$ cat config.mk
export PLATFORM = ihp-sg13g2
export DESIGN_NAME = approx_add_pipe
export DESIGN_NICKNAME = d
export VERILOG_FILES = /design/src/rtl/approx_add_pkg.sv /design/src/rtl/approx_add_pipe_seg.sv /design/src/rtl/approx_add_pipe.sv
export SDC_FILE = /design/constraint.sdc
export NUM_CORES = 1
export LEC_CHECK = 0
export ABC_CLOCK_PERIOD_IN_PS = 1200
export BUFFER_PORTS_ARGS = -buffer_cell sg13g2_buf_1
export CAP_MARGIN = 20
export CORE_MARGIN = 25
export CORE_UTILIZATION = 32
export DETAILED_ROUTE_END_ITERATION = 8
export PLACE_DENSITY = 0.6
export SETUP_SLACK_MARGIN = 0.2
export SYNTH_ARGS = -nofsm -noshare
export SYNTH_HDL_FRONTEND = slang
export SYNTH_HIERARCHICAL = 1
export SYNTH_SLANG_ARGS = --single-unit
$ cat constraint.sdc
create_clock -name clk -period 1.2 [get_ports clk]
set_input_delay 0.12 -clock clk [delete_from_list [all_inputs] [get_ports clk]]
set_output_delay 0.12 -clock clk [all_outputs]
set_load 0.1 [all_outputs]
$ cat src/rtl/approx_add_pkg.sv
// Shared types and arithmetic helpers for the pipelined lower-part-OR approximate adder.
package approx_add_pkg;

  localparam int DEF_WIDTH    = 16;
  localparam int DEF_APX_BITS = 7;

  typedef enum logic {
    APX_EXACT = 1'b0,
    APX_LOA   = 1'b1
  } apx_mode_e;

  // Bits below apx_bits are ORed and only the top ORed pair feeds the carry chain.
  function automatic logic [64:0] loa_add(input logic [63:0] a, input logic [63:0] b,
                                          input int apx_bits, input logic cin);
    logic [63:0] s;
    logic        c;
    s = '0;
    c = cin;
    for (int i = 0; i < 64; i++) begin
      if (i < apx_bits) begin
        s[i] = a[i] | b[i];
        c    = a[i] & b[i];
      end else begin
        s[i] = a[i] ^ b[i] ^ c;
        c    = (a[i] & b[i]) | (c & (a[i] ^ b[i]));
      end
    end
    return {c, s};
  endfunction

  function automatic logic [64:0] abs_diff(input logic signed [64:0] a, input logic signed [64:0] b);
    logic signed [64:0] d;
    d = a - b;
    return (d < 0) ? -d : d;
  endfunction

endpackage

$ cat src/rtl/approx_add_pipe_seg.sv
// approx_add_seg: one pipeline segment, an N-bit adder whose low APX_BITS bits may be LO-OR approximated.
module approx_add_seg
  import approx_add_pkg::*;
#(
  parameter int N        = 8,
  parameter int APX_BITS = 0
) (
  input  logic [N-1:0] a,
  input  logic [N-1:0] b,
  input  logic         apx,
  input  logic         cin,
  output logic [N-1:0] sum,
  output logic         cout
);

  logic [64:0] r;
  logic [64:0] unused_r;

  // Operands are zero-padded, so the segment carry-out lands on bit N.
  assign r        = loa_add(64'(a), 64'(b), apx ? APX_BITS : 0, cin);
  assign sum      = r[N-1:0];
  assign cout     = r[N];
  assign unused_r = r;

endmodule

$ cat src/rtl/approx_add_pipe.sv
// approx_add_pipe: 2-stage signed approximate adder with valid/ready on both sides.
// Optional error monitor enabled by defining APPROX_ADD_ERR_MON_EN.
module approx_add_pipe
  import approx_add_pkg::*;
#(
  parameter int WIDTH    = DEF_WIDTH,
  parameter int APX_BITS = DEF_APX_BITS,
  parameter int SPLIT    = WIDTH / 2
) (
  input  logic             clk,
  input  logic             rst_n,
  input  logic             in_valid,
  output logic             in_ready,
  input  logic [WIDTH-1:0] in_a,
  input  logic [WIDTH-1:0] in_b,
  input  logic             in_apx,
  output logic             out_valid,
  input  logic             out_ready,
  output logic [WIDTH:0]   out_sum,
  input  logic             err_clr,
  output logic [WIDTH:0]   err_max,
  output logic [31:0]      err_cnt
);

  localparam int HI = WIDTH - SPLIT;

  if (WIDTH < 4 || WIDTH > 64) begin : g_bad_width
    $error("approx_add_pipe: WIDTH must be in 4..64");
  end
  if (APX_BITS >= SPLIT) begin : g_bad_apx
    $error("approx_add_pipe: APX_BITS must be below SPLIT");
  end

  // Handshake: a beat moves on a rising edge when valid and ready are both high.
  // adv stalls the whole pipe only while an unaccepted result is waiting.
  logic            adv;
  logic            v1;
  logic [SPLIT-1:0] lo_sum, lo_q;
  logic            lo_cout, c_q;
  logic [HI-1:0]   a_hi_q, b_hi_q, hi_sum;
  logic            hi_cout;
  apx_mode_e       mode_q;

  assign adv      = !out_valid || out_ready;
  assign in_ready = adv;

  approx_add_seg #(.N(SPLIT), .APX_BITS(APX_BITS)) u_seg_lo (
    .a(in_a[SPLIT-1:0]), .b(in_b[SPLIT-1:0]), .apx(in_apx), .cin(1'b0),
    .sum(lo_sum), .cout(lo_cout)
  );

  always_ff @(posedge clk or negedge rst_n) begin
    if (!rst_n) begin
      v1     <= 1'b0;
      lo_q   <= '0;
      c_q    <= 1'b0;
      a_hi_q <= '0;
      b_hi_q <= '0;
      mode_q <= APX_EXACT;
    end else if (adv) begin
      v1 <= in_valid;
      if (in_valid) begin
        lo_q   <= lo_sum;
        c_q    <= lo_cout;
        a_hi_q <= in_a[WIDTH-1:SPLIT];
        b_hi_q <= in_b[WIDTH-1:SPLIT];
        mode_q <= in_apx ? APX_LOA : APX_EXACT;
      end
    end
  end

  // Upper slice is always exact; the approximation lives entirely below SPLIT.
  approx_add_seg #(.N(HI), .APX_BITS(0)) u_seg_hi (
    .a(a_hi_q), .b(b_hi_q), .apx(mode_q == APX_LOA), .cin(c_q),
    .sum(hi_sum), .cout(hi_cout)
  );

  always_ff @(posedge clk or negedge rst_n) begin
    if (!rst_n) begin
      out_valid <= 1'b0;
      out_sum   <= '0;
    end else if (adv) begin
      out_valid <= v1;
      if (v1) out_sum <= {a_hi_q[HI-1] ^ b_hi_q[HI-1] ^ hi_cout, hi_sum, lo_q};
    end
  end

`ifdef APPROX_ADD_ERR_MON_EN
  logic [WIDTH:0] ex1_q, ex2_q;
  logic [64:0]    err_d;

  always_ff @(posedge clk or negedge rst_n) begin
    if (!rst_n) begin
      ex1_q <= '0;
      ex2_q <= '0;
    end else if (adv) begin
      if (in_valid) ex1_q <= {in_a[WIDTH-1], in_a} + {in_b[WIDTH-1], in_b};
      if (v1)       ex2_q <= ex1_q;
    end
  end

  assign err_d = abs_diff(65'($signed(out_sum)), 65'($signed(ex2_q)));

  // A clear in the same cycle as an output beat discards that beat's error.
  always_ff @(posedge clk or negedge rst_n) begin
    if (!rst_n) begin
      err_max <= '0;
      err_cnt <= '0;
    end else if (err_clr) begin
      err_max <= '0;
      err_cnt <= '0;
    end else if (out_valid && out_ready) begin
      if (err_d > 65'(err_max)) err_max <= err_d[WIDTH:0];
      if (err_d != '0 && err_cnt != '1) err_cnt <= err_cnt + 32'd1;
    end
  end
`else
  logic unused_err_clr;
  assign unused_err_clr = err_clr;
  assign err_max        = '0;
  assign err_cnt        = '0;
`endif

endmodule

After elaboration in Yosys (flattened, before gate mapping) --
Index checks and enable logic that the tools add are counted.
Word-level totals: word-level logic and storage cells 123, bits in registers 44
Cells by class: bitwise gates (word level) 86, reductions and logical operators 4, muxes and demuxes 17, $lt $le $gt $ge 9
Operators with widths (count):
- $lt 4x32->1 const A | 4
- $lt 3x32->1 const A | 2
- $lt 1x32->1 const A | 1
- $lt 2x32->1 const A | 1
- $lt 5x32->1 const A | 1
- $xor 1x1->1 | 32
- $and 1x1->1 | 31
- $or 1x1->1 | 23
- $mux 1 | 16
- $reduce_and 2->1 | 2
- $mux 3 | 1
- $logic_not 1->1 | 1
- $logic_or 1x1->1 | 1

Logic depth before layout (Yosys ltp) --
Gate-level depths: netlist (run 1).
depth in word-level cells 23, mapped depth 9, gate-level depth less buffers 8

Modules after synthesis --
The synthesis (run 1) kept the hierarchy.
Modules (own cells, without submodules):
- approx_add_pipe | area an instance 3630.6 um2, cells an instance 151, times used 1, seq. area each 2204.5 um2
- approx_add_seg (u_seg_lo) | area an instance 1121.1 um2, cells an instance 117, times used 1, seq. area each 0.0 um2
- approx_add_seg (u_seg_hi) | area an instance 736.6 um2, cells an instance 70, times used 1, seq. area each 0.0 um2

Worst setup path before layout (run 1) --
Ideal clock, no wire load.
path kind register to register, from reg out_valid, to reg b_hi_q[3], arrival 1.373 ns, stages on the path, launching flop included 6, clock period less this slack 1.495 ns, path slack -0.295 ns, path through dfrbpq_1 > nand2b_2 > nand2_2 > buf_8 > buf_16 > mux2_1
On the way: cells in the longest elaborated chain, start to end 3
RTL lines:
- start: declaration | line approx_add_pipe.sv:17 | output logic out_valid,
- start signal: assignment | line approx_add_pipe.sv:83 | out_valid <= v1;
- $logic_not 1->1 | line approx_add_pipe.sv:44 | assign adv = !out_valid || out_ready;
- $logic_or 1x1->1 | line approx_add_pipe.sv:44
- named net in_ready | line approx_add_pipe.sv:13 | output logic in_ready,
- $reduce_and 2->1 (no line)
- end signal: assignment | line approx_add_pipe.sv:66 | b_hi_q <= in_b[WIDTH-1:SPLIT];
- end: declaration | line approx_add_pipe.sv:40 | logic [HI-1:0] a_hi_q, b_hi_q, hi_sum;
The timed path passes the listed nets, and every way through them passes these cells. A chain may end at the register's enable or synchronous reset.

Worst setup path in the final report (run 1) --
from reg a_hi_q[3], to reg out_sum[16]
On the way: cells in the longest elaborated chain, start to end 12
RTL lines:
- start: declaration | line approx_add_pipe.sv:40
- start signal: assignment | line approx_add_pipe.sv:65 | a_hi_q <= in_a[WIDTH-1:SPLIT];
- $xor 1x1->1 | line approx_add_pkg.sv:25 | c = (a[i] & b[i]) | (c & (a[i] ^ b[i]));
- $and 1x1->1 | line approx_add_pkg.sv:25
- $or 1x1->1 (*) | line approx_add_pkg.sv:25
- $and 1x1->1 (*) | line approx_add_pkg.sv:25
- $or 1x1->1 (*) | line approx_add_pkg.sv:25
- $and 1x1->1 (*) | line approx_add_pkg.sv:25
- $or 1x1->1 (*) | line approx_add_pkg.sv:25
- $and 1x1->1 (*) | line approx_add_pkg.sv:25
- $or 1x1->1 (*) | line approx_add_pkg.sv:25
- $and 1x1->1 (*) | line approx_add_pkg.sv:25
- $or 1x1->1 (*) | line approx_add_pkg.sv:25
- named net hi_cout | line approx_add_pipe.sv:41 | logic hi_cout;
- $xor 1x1->1 (*) | line approx_add_pipe.sv:84 | if (v1) out_sum <= {a_hi_q[HI-1] ^ b_hi_q[HI-1] ^ hi_cout, hi_sum, lo_q};
- end signal: assignment | line approx_add_pipe.sv:84
- end: declaration | line approx_add_pipe.sv:19 | output logic [WIDTH:0] out_sum,
The timed path passes the listed nets; every way through them passes the cells marked *.

==> results_dict.tcl, run 1 <==
set metrics [dict create \
    syn_inst 336 \
    root_buffer "buf_4" \
    status "complete, but fails checks" \
    die_x_um 180 \
    cts_tree "done" \
    clkPwrFrac 0.112 \
    num_rows 34 \
    synth_area_per_cell_um2 16.1 \
    drt_first_pass_iters 4 \
    vias_per_cell 5.25 \
    p_leak_uw 0.651 \
    synth_area_um2 5420 \
    critPathLaunch "a_hi_q[3]$_DFFE_PN0P_" \
    taps 0 \
    max_stage_delay_ns 0.22 \
    worstSkewPairLatency_ns 0.24 \
    cp_slowest_cell "dfrbpq_2" \
    instances_no_fill 488 \
    placed_area_um2 6230 \
    pre_cts_ws_ns -0.119 \
    p_switching_uw 2310 \
    fmax_mhz 782 \
    antenna_found_initial 0 \
    fin_setup_tns_ns -0.0788 \
    fp.dieArea_um2 32500 \
    clock-sinks 44 \
    cp_num_buf_inv 0 \
    crit_required_ns 1.32 \
    final_cell_area_um2 6790 \
    maxSlewViolCount 0 \
    r2r_cells 8 \
    grt_use_metal3 0.0839 \
    drt_iter0_markers 94 \
    die_y_um 180 \
    ant_nets 0 \
    routed_wl_um 11600 \
    p_comb_frac 0.430 \
    grt_start_max_net_pins 9 \
    cp_common_cell "xnor2_1" \
    io_pins 106 \
    fin_nets 521 \
    drive_gt1_frac 0.172 \
    failed_checks "negative setup slack" \
    metal2_usage 0.110 \
    start_kind "flip-flop" \
    io_buffers 55 \
    grt_pass1_vias 2768 \
    clk_path_buf_depth 2 \
    rsz0062_at_grt "true" \
    r2r_slack_ns -0.08 \
    p_per_area_nw_per_um2 868 \
    r2r-start "a_hi_q[3]$_DFFE_PN0P_" \
    placed_cells 462 \
    internal_power_uw 3590 \
    start_util 0.325 \
    hp-class "in2reg" \
    setup_viol 1 \
    p_seq_frac 0.458 \
    path_cells "nor2_2 -> or4_1 -> a22oi_1 -> a221oi_1 -> a21oi_1 -> xnor2_1 -> xnor2_1 -> mux2_1" \
    crit_family "compound AO/OA/AOI/OAI gates" \
    drv_fanout 0 \
    endpoint "out_sum[16]$_DFFE_PN0P_" \
    gp_congestion 0.543 \
    cts.clk_slew.worst_paths_ns 0.05 \
    cp-end-kind "flip-flop" \
    route.detailed.drc 0 \
    final_hold_viol_count 0 \
    cp_max_fo 5 \
    switching_share 0.391 \
    num_vias 2563 \
    period_needed_ns 1.28 \
    ys_warn_count 5 \
    htree_levels 3 \
    timing.rr.end "out_sum[16]$_DFFE_PN0P_" \
    final_core_util 0.408 \
    core_um2 16700 \
    areaGrowthSynthToFinish_pct 25.2 \
    overflow 0 \
    wl_per_cell_um 23.8 \
    hpwl_um 9560 \
    irDropWorstVdd_uv 6540 \
    busiest_layer "Metal2" \
    max_slew_margin 0.821 \
    metal4_usage 0 \
    grt_use_total 0.0478 \
    cap_viol_max_count 0 \
    worst_pin_slew_ns 0.448 \
    finalCritPeriodShare 1.07 \
    n_antenna_cell 0 \
    fin_skew_ns 0.00576 \
    ctsHoldBuffers 0 \
    worst_slack_ns -0.0788 \
    grt_pass1_wl_um 17800 \
    cts_buffers 9 \
    arrival_ns 1.40 \
    path_depth 8 \
    crit_type "reg2reg" \
]
-- flip-flops by register name, indices dropped and copies added (netlist names) --
name and cells:
b_hi_q 8, out_valid 1, v1 1, a_hi_q 8, lo_q 8, c_q 1
out_sum 17
-- power by group through the flow --
| stage | Combinational (uW) | Sequential, uW | Clock, uW |
|---|---|---|---|
| finish | 2540 | 2700 | 659 |
| global route | 2710 | 2740 | 742 |
| CTS | 2510 | 2700 | 684 |
| detailed placement | 2480 | 2720 | 0 |
| global placement | 2450 | 2710 | 0 |
| floorplan | 1160 | 3620 | 0 |
-- how the worst min path moves through the flow --
stage                              start               endpoint  depth (start not counted)  slack [ns]
after floorplan                    rst_n  a_hi_q[0]$_DFFE_PN0P_                          0        0.22
after global placement    v1$_DFFE_PN0P_  out_valid$_DFFE_PN0P_                          2        0.29
after detailed placement  v1$_DFFE_PN0P_  out_valid$_DFFE_PN0P_                          2        0.30
after CTS                       in_a[10]  a_hi_q[2]$_DFFE_PN0P_                          2        0.06
after global routing            in_a[10]  a_hi_q[2]$_DFFE_PN0P_                          2        0.05
final                           in_a[10]  a_hi_q[2]$_DFFE_PN0P_                          2        0.07
-- metal layers --
metal   wire length (um)  share of wire
Metal2              5830           0.50
Metal3              5680           0.49
Metal4               111         0.0095
Metal5                 0              0
-- stage by stage --
| stage | hold WS, ns | power, uW |
|---|---|---|
| 6_report | 0.0688 | 5890 |
| 5_1_grt | 0.0473 | 6190 |
| 4_1_cts | 0.0581 | 5890 |
| 3_5_place_dp | 0.297 | 5200 |
| 3_3_place_gp | 0.292 | 5160 |
| 2_1_floorplan | 0.217 | 4790 |
-- layout make-up --
cell class              count  area [um2]
tie cells                  53         385
repair buffers            142        1270
clock inverters             4        21.8
fillers                  1049        9870
flip-flops and latches     44        2170
inverters                  12        67.1
clock buffers              12         152
multi-input cells         221        2720
-- layout by cell type, fill, tap and decap left out, types with 4 or more instances in the layout --
cell type,n
a21oi_2,10
nand3_1,10
o21ai_1,22
mux2_1,36
xnor2_1,18
a21o_1,5
nor3_1,15
dfrbpq_1,35
buf_1,118
nand2_1,12
nor2_1,17
or2_1,5
buf_2,17
nor4_2,4
inv_1,15
buf_8,5
nor3_2,6
a21oi_1,9
a221oi_1,4
mux2_2,6
nand2b_1,8
tielo,53
dfrbpq_2,9
a22oi_1,7
nor2_2,6
buf_4,11
-- repair_timing --
action,in CTS,in global routing
pin swaps,14,22
setup buffers,4,6
endpoints found under the setup margin,12,15
gates resized for setup,18,32
endpoints found under the hold margin,0,0
cloned,0,0
No activity file was read; power rests on OpenSTA's default activity.
==> run 2, diff against run 1 <==
--- a/config.mk
+++ b/config.mk
@@ -9,9 +9,10 @@
 export BUFFER_PORTS_ARGS = -buffer_cell sg13g2_buf_1
 export CAP_MARGIN = 20
 export CORE_MARGIN = 25
-export CORE_UTILIZATION = 32
+export CORE_UTILIZATION = 35
 export DETAILED_ROUTE_END_ITERATION = 8
-export PLACE_DENSITY = 0.6
+export GPL_TIMING_DRIVEN = 0
+export PLACE_DENSITY = 0.64
 export SETUP_SLACK_MARGIN = 0.2
 export SYNTH_ARGS = -nofsm -noshare
 export SYNTH_HDL_FRONTEND = slang
==> run 2 against run 1 <==
  * The run still ends with negative setup slack unresolved
  * Clock skew about the same
  * Sequential share of layout area decreased by 2.1 points
  * Design area increased by 7.1%
  * Via count increased by 4.9%
  * Worst hold slack improved by 0.0037 ns
  * First-iteration DRC count increased by 55%
  * Cell count increased by 6.1%
  * Sequential power about the same
  * Routed wire length increased by 7.7%
  * Critical endpoint unchanged
  * Largest power group unchanged
==> results_dict.tcl, run 2 (synthesis results as in run 1) <==
set metrics [dict create \
    p_per_area_nw_per_um2 830 \
    top_register "out_sum" \
    worstSkewPairLatency_ns 0.23 \
    maxSlewViolCount 0 \
    gp_congestion 0.555 \
    htree_levels 3 \
    p_switching_uw 2360 \
    drive_gt1_frac 0.199 \
    wl_metal3_um 5900 \
    fin_nets 552 \
    arrival_ns 1.46 \
    cts_tree "done" \
    wl_metal2_um 6310 \
    hpwl_um 9410 \
    layout.area.seq_um2 2180 \
    p_comb_frac 0.445 \
    grt_pass1_vias 2754 \
    grt_use_total 0.0535 \
    mostFrequentLayoutCells "buf_1 (138), tielo (53), mux2_1 (36)" \
    ctsHoldBuffers 0 \
    setup_viol 3 \
    start_util 0.362 \
    fin_skew_ns 0.00566 \
    antenna_found_initial 0 \
    hp-start "in_a[8]" \
    wl_per_cell_um 24.2 \
    instances_no_fill 518 \
    clk_path_buf_depth 2 \
    taps 0 \
    worst_pin_slew_ns 0.450 \
    r2r_slack_ns -0.14 \
    finalCritPeriodShare 1.12 \
    max_slew_margin 0.820 \
    power_uw 6030 \
    placed_cells 455 \
    num_rows 32 \
    drt_first_pass_iters 4 \
    vias_per_cell 5.19 \
    route.metal4.wl_um 302 \
    die_y_um 174 \
    switching_share 0.391 \
    die_x_um 174 \
    grt_start_max_net_pins 9 \
    clock-sinks 44 \
    irDropWorstVdd_uv 9740 \
    layout.cells.most_common "buf_1" \
    cts.clk_slew.worst_paths_ns 0.05 \
    endpoint "out_sum[16]$_DFFE_PN0P_" \
    io_buffers 54 \
    p_leak_uw 0.530 \
    ant_nets 0 \
    hp-class "in2reg" \
    areaGrowthSynthToFinish_pct 34.1 \
    core_um2 15000 \
    io_pins 106 \
    cts_buffers 9 \
    start_kind "flip-flop" \
    route.detailed.drc 0 \
    crit_required_ns 1.31 \
    crit_type "reg2reg" \
    grt_pass1_wl_um 18500 \
    drv_fanout 0 \
    fmax_mhz 745 \
    worst_slack_ns -0.143 \
    root_buffer "buf_4" \
    fillCellCount 870 \
    r2r_cells 9 \
    critPathLaunch "b_hi_q[2]$_DFFE_PN0P_" \
    routed_wl_um 12500 \
    overflow 0 \
    largest_register_ff_count 17 \
    status "complete, but fails checks" \
    clkPwrFrac 0.106 \
    final_hold_viol_count 0 \
    fp.dieArea_um2 30400 \
    r2r-start "b_hi_q[2]$_DFFE_PN0P_" \
    timing.rr.end "out_sum[16]$_DFFE_PN0P_" \
    internal_power_uw 3670 \
    drt_iter0_markers 146 \
    cap_viol_max_count 0 \
    failed_checks "negative setup slack" \
    n_antenna_cell 0 \
    rsz0062_at_grt "true" \
    multi_input_area_um2 2780 \
    p_seq_frac 0.449 \
    period_needed_ns 1.34 \
    cp-end-kind "flip-flop" \
    num_vias 2688 \
    cp_max_fo 4 \
]
## run 2: cell count changes in the layout (fill, tap and decap cells not counted), moves of 2 or more
cell | before | now
buf_16 | 3 | 7
buf_4 | 11 | 15
a21oi_2 | 10 | 12
dfrbpq_2 | 9 | 11
a21oi_1 | 9 | 7
and2_2 | 2 | 0
dfrbpq_1 | 35 | 33
nor3_1 | 15 | 9
and2_1 | 2 | 4
nor3_2 | 6 | 12
buf_1 | 118 | 138
## run 2: worst max-delay path, stage by stage (launching register included)
cell      delay, ns
dfrbpq_2       0.20
buf_8          0.07
nor3_2         0.03
or4_1          0.18
a22oi_1        0.17
a221oi_1       0.13
a21oi_1        0.10
xnor2_1        0.11
xnor2_1        0.11
mux2_1         0.11
## run 2: final cells by class
class | instances | share of cell area
clock buffers | 11 | 0.0200
inverters | 12 | 0.00898
plain buffers | 58 | 0.0826
flip-flops and latches | 44 | 0.299
tie cells | 53 | 0.0529
multi-input cells | 221 | 0.383
clock inverters | 4 | 0.00299
repair buffers | 115 | 0.151
## run 2: power groups by stage
stage	logic, uW	registers [uW]	clock network [uW]
final	2680	2710	640
after global placement	2420	2740	0
after detailed placement	2460	2740	0
after floorplan	1160	3620	0
after CTS	2590	2710	657
after global routing	2840	2750	723
## run 2: worst min-delay path by stage
| stage | depth (start not counted) | endpoint |
|---|---|---|
| final | 2 | a_hi_q[0]$_DFFE_PN0P_ |
| after global routing | 2 | b_hi_q[0]$_DFFE_PN0P_ |
| after floorplan | 0 | a_hi_q[0]$_DFFE_PN0P_ |
| after global placement | 2 | out_valid$_DFFE_PN0P_ |
| after CTS | 2 | a_hi_q[2]$_DFFE_PN0P_ |
| after detailed placement | 2 | out_valid$_DFFE_PN0P_ |
## run 2: stage by stage
step	setup WS, ns	hold slack (ns)	instance area [um2]	util	setup TNS (ns)
2_1_floorplan	-0.0986	0.217	5810	-	-1.30
3_5_place_dp	-0.302	0.300	6300	0.421	-1.38
4_1_cts	-0.135	0.0618	6950	0.464	-0.225
5_1_grt	-0.203	0.0441	7270	0.485	-0.490
3_3_place_gp	-0.280	0.294	6210	0.414	-11.42
6_report	-0.143	0.0725	7270	0.485	-0.267
## run 2: timing repair
action / CTS / global route
endpoints found under the setup margin: 30 / 32
pin swaps: 26 / 29
setup buffers: 38 / 10
gates resized for setup: 40 / 41
## run 2: routing by layer
layer | part of all wire | GRT usage
Metal2 | 0.50 | 0.129
Metal3 | 0.47 | 0.0891
Metal4 | 0.024 | 0
Metal5 | 0 | 0
==> run 3, diff against run 2 <==
--- a/config.mk
+++ b/config.mk
@@ -12,6 +12,7 @@
 export CORE_UTILIZATION = 35
 export DETAILED_ROUTE_END_ITERATION = 8
 export GPL_TIMING_DRIVEN = 0
+export HOLD_SLACK_MARGIN = 0.1
 export PLACE_DENSITY = 0.64
 export SETUP_SLACK_MARGIN = 0.2
 export SYNTH_ARGS = -nofsm -noshare
==> run 3 against run 2 <==
  * The run still ends with negative setup slack unresolved
  * First-iteration DRC count rose by 4.8%
  * Fmax rose by 0.20%
  * Total power grew 0.73%
  * Sequential cell count is the same
  * Highest routed layer unchanged
  * Clock-buffer cell count did not move
  * Global-route usage rose by 0.064 points
  * Sequential power barely moved
  * Design area rose by 3.8%
  * Clock skew up 0.0011 ns
  * Die area unchanged
  * Largest power group is now combinational cells
  * Register-to-register slack about the same
  * Sequential share of layout area down 1.1 points
==> results_dict.tcl, run 3 (synthesis results as in run 1) <==
set metrics [dict create \
    status "complete, but fails checks" \
    die_y_um 174 \
    crit_required_ns 1.31 \
    drt_iter0_markers 153 \
    crit_type "reg2reg" \
    route.detailed.drc 0 \
    die_x_um 174 \
    ant_nets 0 \
    fin_skew_ns 0.00676 \
    cap_viol_max_count 0 \
    cts_tree "done" \
    period_needed_ns 1.34 \
    routed_wl_um 12700 \
    cp_num_buf_inv 1 \
    fin_setup_tns_ns -0.263 \
    num_rows 32 \
    io_pins 106 \
    layout.cells.most_common "buf_1" \
    cp_common_cell "xnor2_1" \
    hp-class "in2reg" \
    grt_pass1_vias 2856 \
    p_per_area_nw_per_um2 805 \
    rsz0062_at_grt "true" \
    final_hold_viol_count 0 \
    antenna_found_initial 0 \
    fillCellCount 857 \
    grt_start_max_net_pins 9 \
    cp_max_fo 4 \
    worst_slack_ns -0.140 \
    path_cells "buf_8 -> nor3_2 -> or4_1 -> a22oi_1 -> a221oi_1 -> a21oi_1 -> xnor2_1 -> xnor2_1 -> mux2_1" \
    io_buffers 54 \
    taps 0 \
    clk_path_buf_depth 2 \
    fin_nets 569 \
    htree_levels 3 \
    irDropWorstVdd_uv 11100 \
    finalCritPeriodShare 1.12 \
    cp-end-kind "flip-flop" \
    cp_slowest_cell "dfrbpq_2" \
    cts.clk_slew.worst_paths_ns 0.04 \
    failed_checks "negative setup slack" \
    worst_pin_slew_ns 0.453 \
    p_leak_uw 0.518 \
    overflow 0 \
    clock-sinks 44 \
    vias_per_cell 5.13 \
    areaGrowthSynthToFinish_pct 39.3 \
    fmax_mhz 746 \
    drt_first_pass_iters 4 \
    n_antenna_cell 0 \
    setup_viol 3 \
    max_stage_delay_ns 0.20 \
    grt_use_total 0.0542 \
    cts_buffers 9 \
    fp.dieArea_um2 30400 \
    largest_register_ff_count 17 \
    core_um2 15000 \
    drive_gt1_frac 0.193 \
    placed_area_um2 6300 \
    final_cell_area_um2 7550 \
    max_slew_margin 0.819 \
    start_kind "flip-flop" \
    power_uw 6080 \
    root_buffer "buf_4" \
    num_vias 2747 \
    maxSlewViolCount 0 \
    gp_congestion 0.555 \
    worstSkewPairLatency_ns 0.23 \
    top_register "out_sum" \
    arrival_ns 1.45 \
    grt_pass1_wl_um 18900 \
    crit_family "compound AO/OA/AOI/OAI gates" \
    start_util 0.362 \
    wl_per_cell_um 23.7 \
    drv_fanout 0 \
    mostFrequentLayoutCells "buf_1 (138), tielo (53), mux2_1 (36)" \
    hpwl_um 9410 \
]
## run 3: metal layers
layer	wire length, um	global-route usage	up-vias
Metal3	5990	0.0900	37
Metal5	0	0	-
Metal4	191	0	0
Metal2	6510	0.131	1218
Metal1	-	-	1492
## run 3: what timing repair did
action / CTS / global route
endpoints found under the hold margin: 17 / 0
resized for setup: 40 / 41
pin swaps: 26 / 29
setup buffers: 38 / 10
endpoints found under the setup margin: 30 / 32
gates cloned: 0 / 0
hold buffers: 17 / 0
## run 3: worst min-delay path, cell delays in order
cell,delay (ns)
buf_1,0.05
nand2b_2,0.11
nand2_1,0.05
## run 3: per-stage QoR
stage	utilization	cells	hold slack (ns)	worst slack, ns
finish	0.504	535	0.130	-0.140
global placement	0.414	442	0.294	-0.280
detailed placement	0.421	455	0.300	-0.302
CTS	0.482	525	0.117	-0.135
floorplan	-	388	0.217	-0.0986
global route	0.504	535	0.128	-0.203
## run 3: final timing paths
kind	cells past startpoint	endpoint	slack, ns	from
max	9	out_sum[16]$_DFFE_PN0P_	-0.14	b_hi_q[2]$_DFFE_PN0P_
min	3	out_valid$_DFFE_PN0P_	0.13	out_ready
max reg2reg	9	out_sum[16]$_DFFE_PN0P_	-0.14	b_hi_q[2]$_DFFE_PN0P_
min reg2reg	2	out_valid$_DFFE_PN0P_	0.31	v1$_DFFE_PN0P_
max in group asynchronous	4	out_sum[3]$_DFFE_PN0P_	0.35	rst_n
min in group asynchronous	2	out_sum[7]$_DFFE_PN0P_	0.29	rst_n
## run 3: layout make-up
cell class                      instances  area [um2]  area share
Clock inverter                          4        21.8     0.00288
Clock buffer                           11         145      0.0192
Timing Repair Buffer                  132        1370       0.182
Tie cell                               53         385      0.0510
Multi-Input combinational cell        221        2780       0.369
Inverter                               12        65.3     0.00865
Buffer                                 58         601      0.0796
Sequential cell                        44        2180       0.288
## run 3: power breakdown
group,total (uW),internal (uW),switching [uW]
combinational,2730,861,1860
sequential,2710,2540,172
clock,644,304,339
total,6080,3700,2380
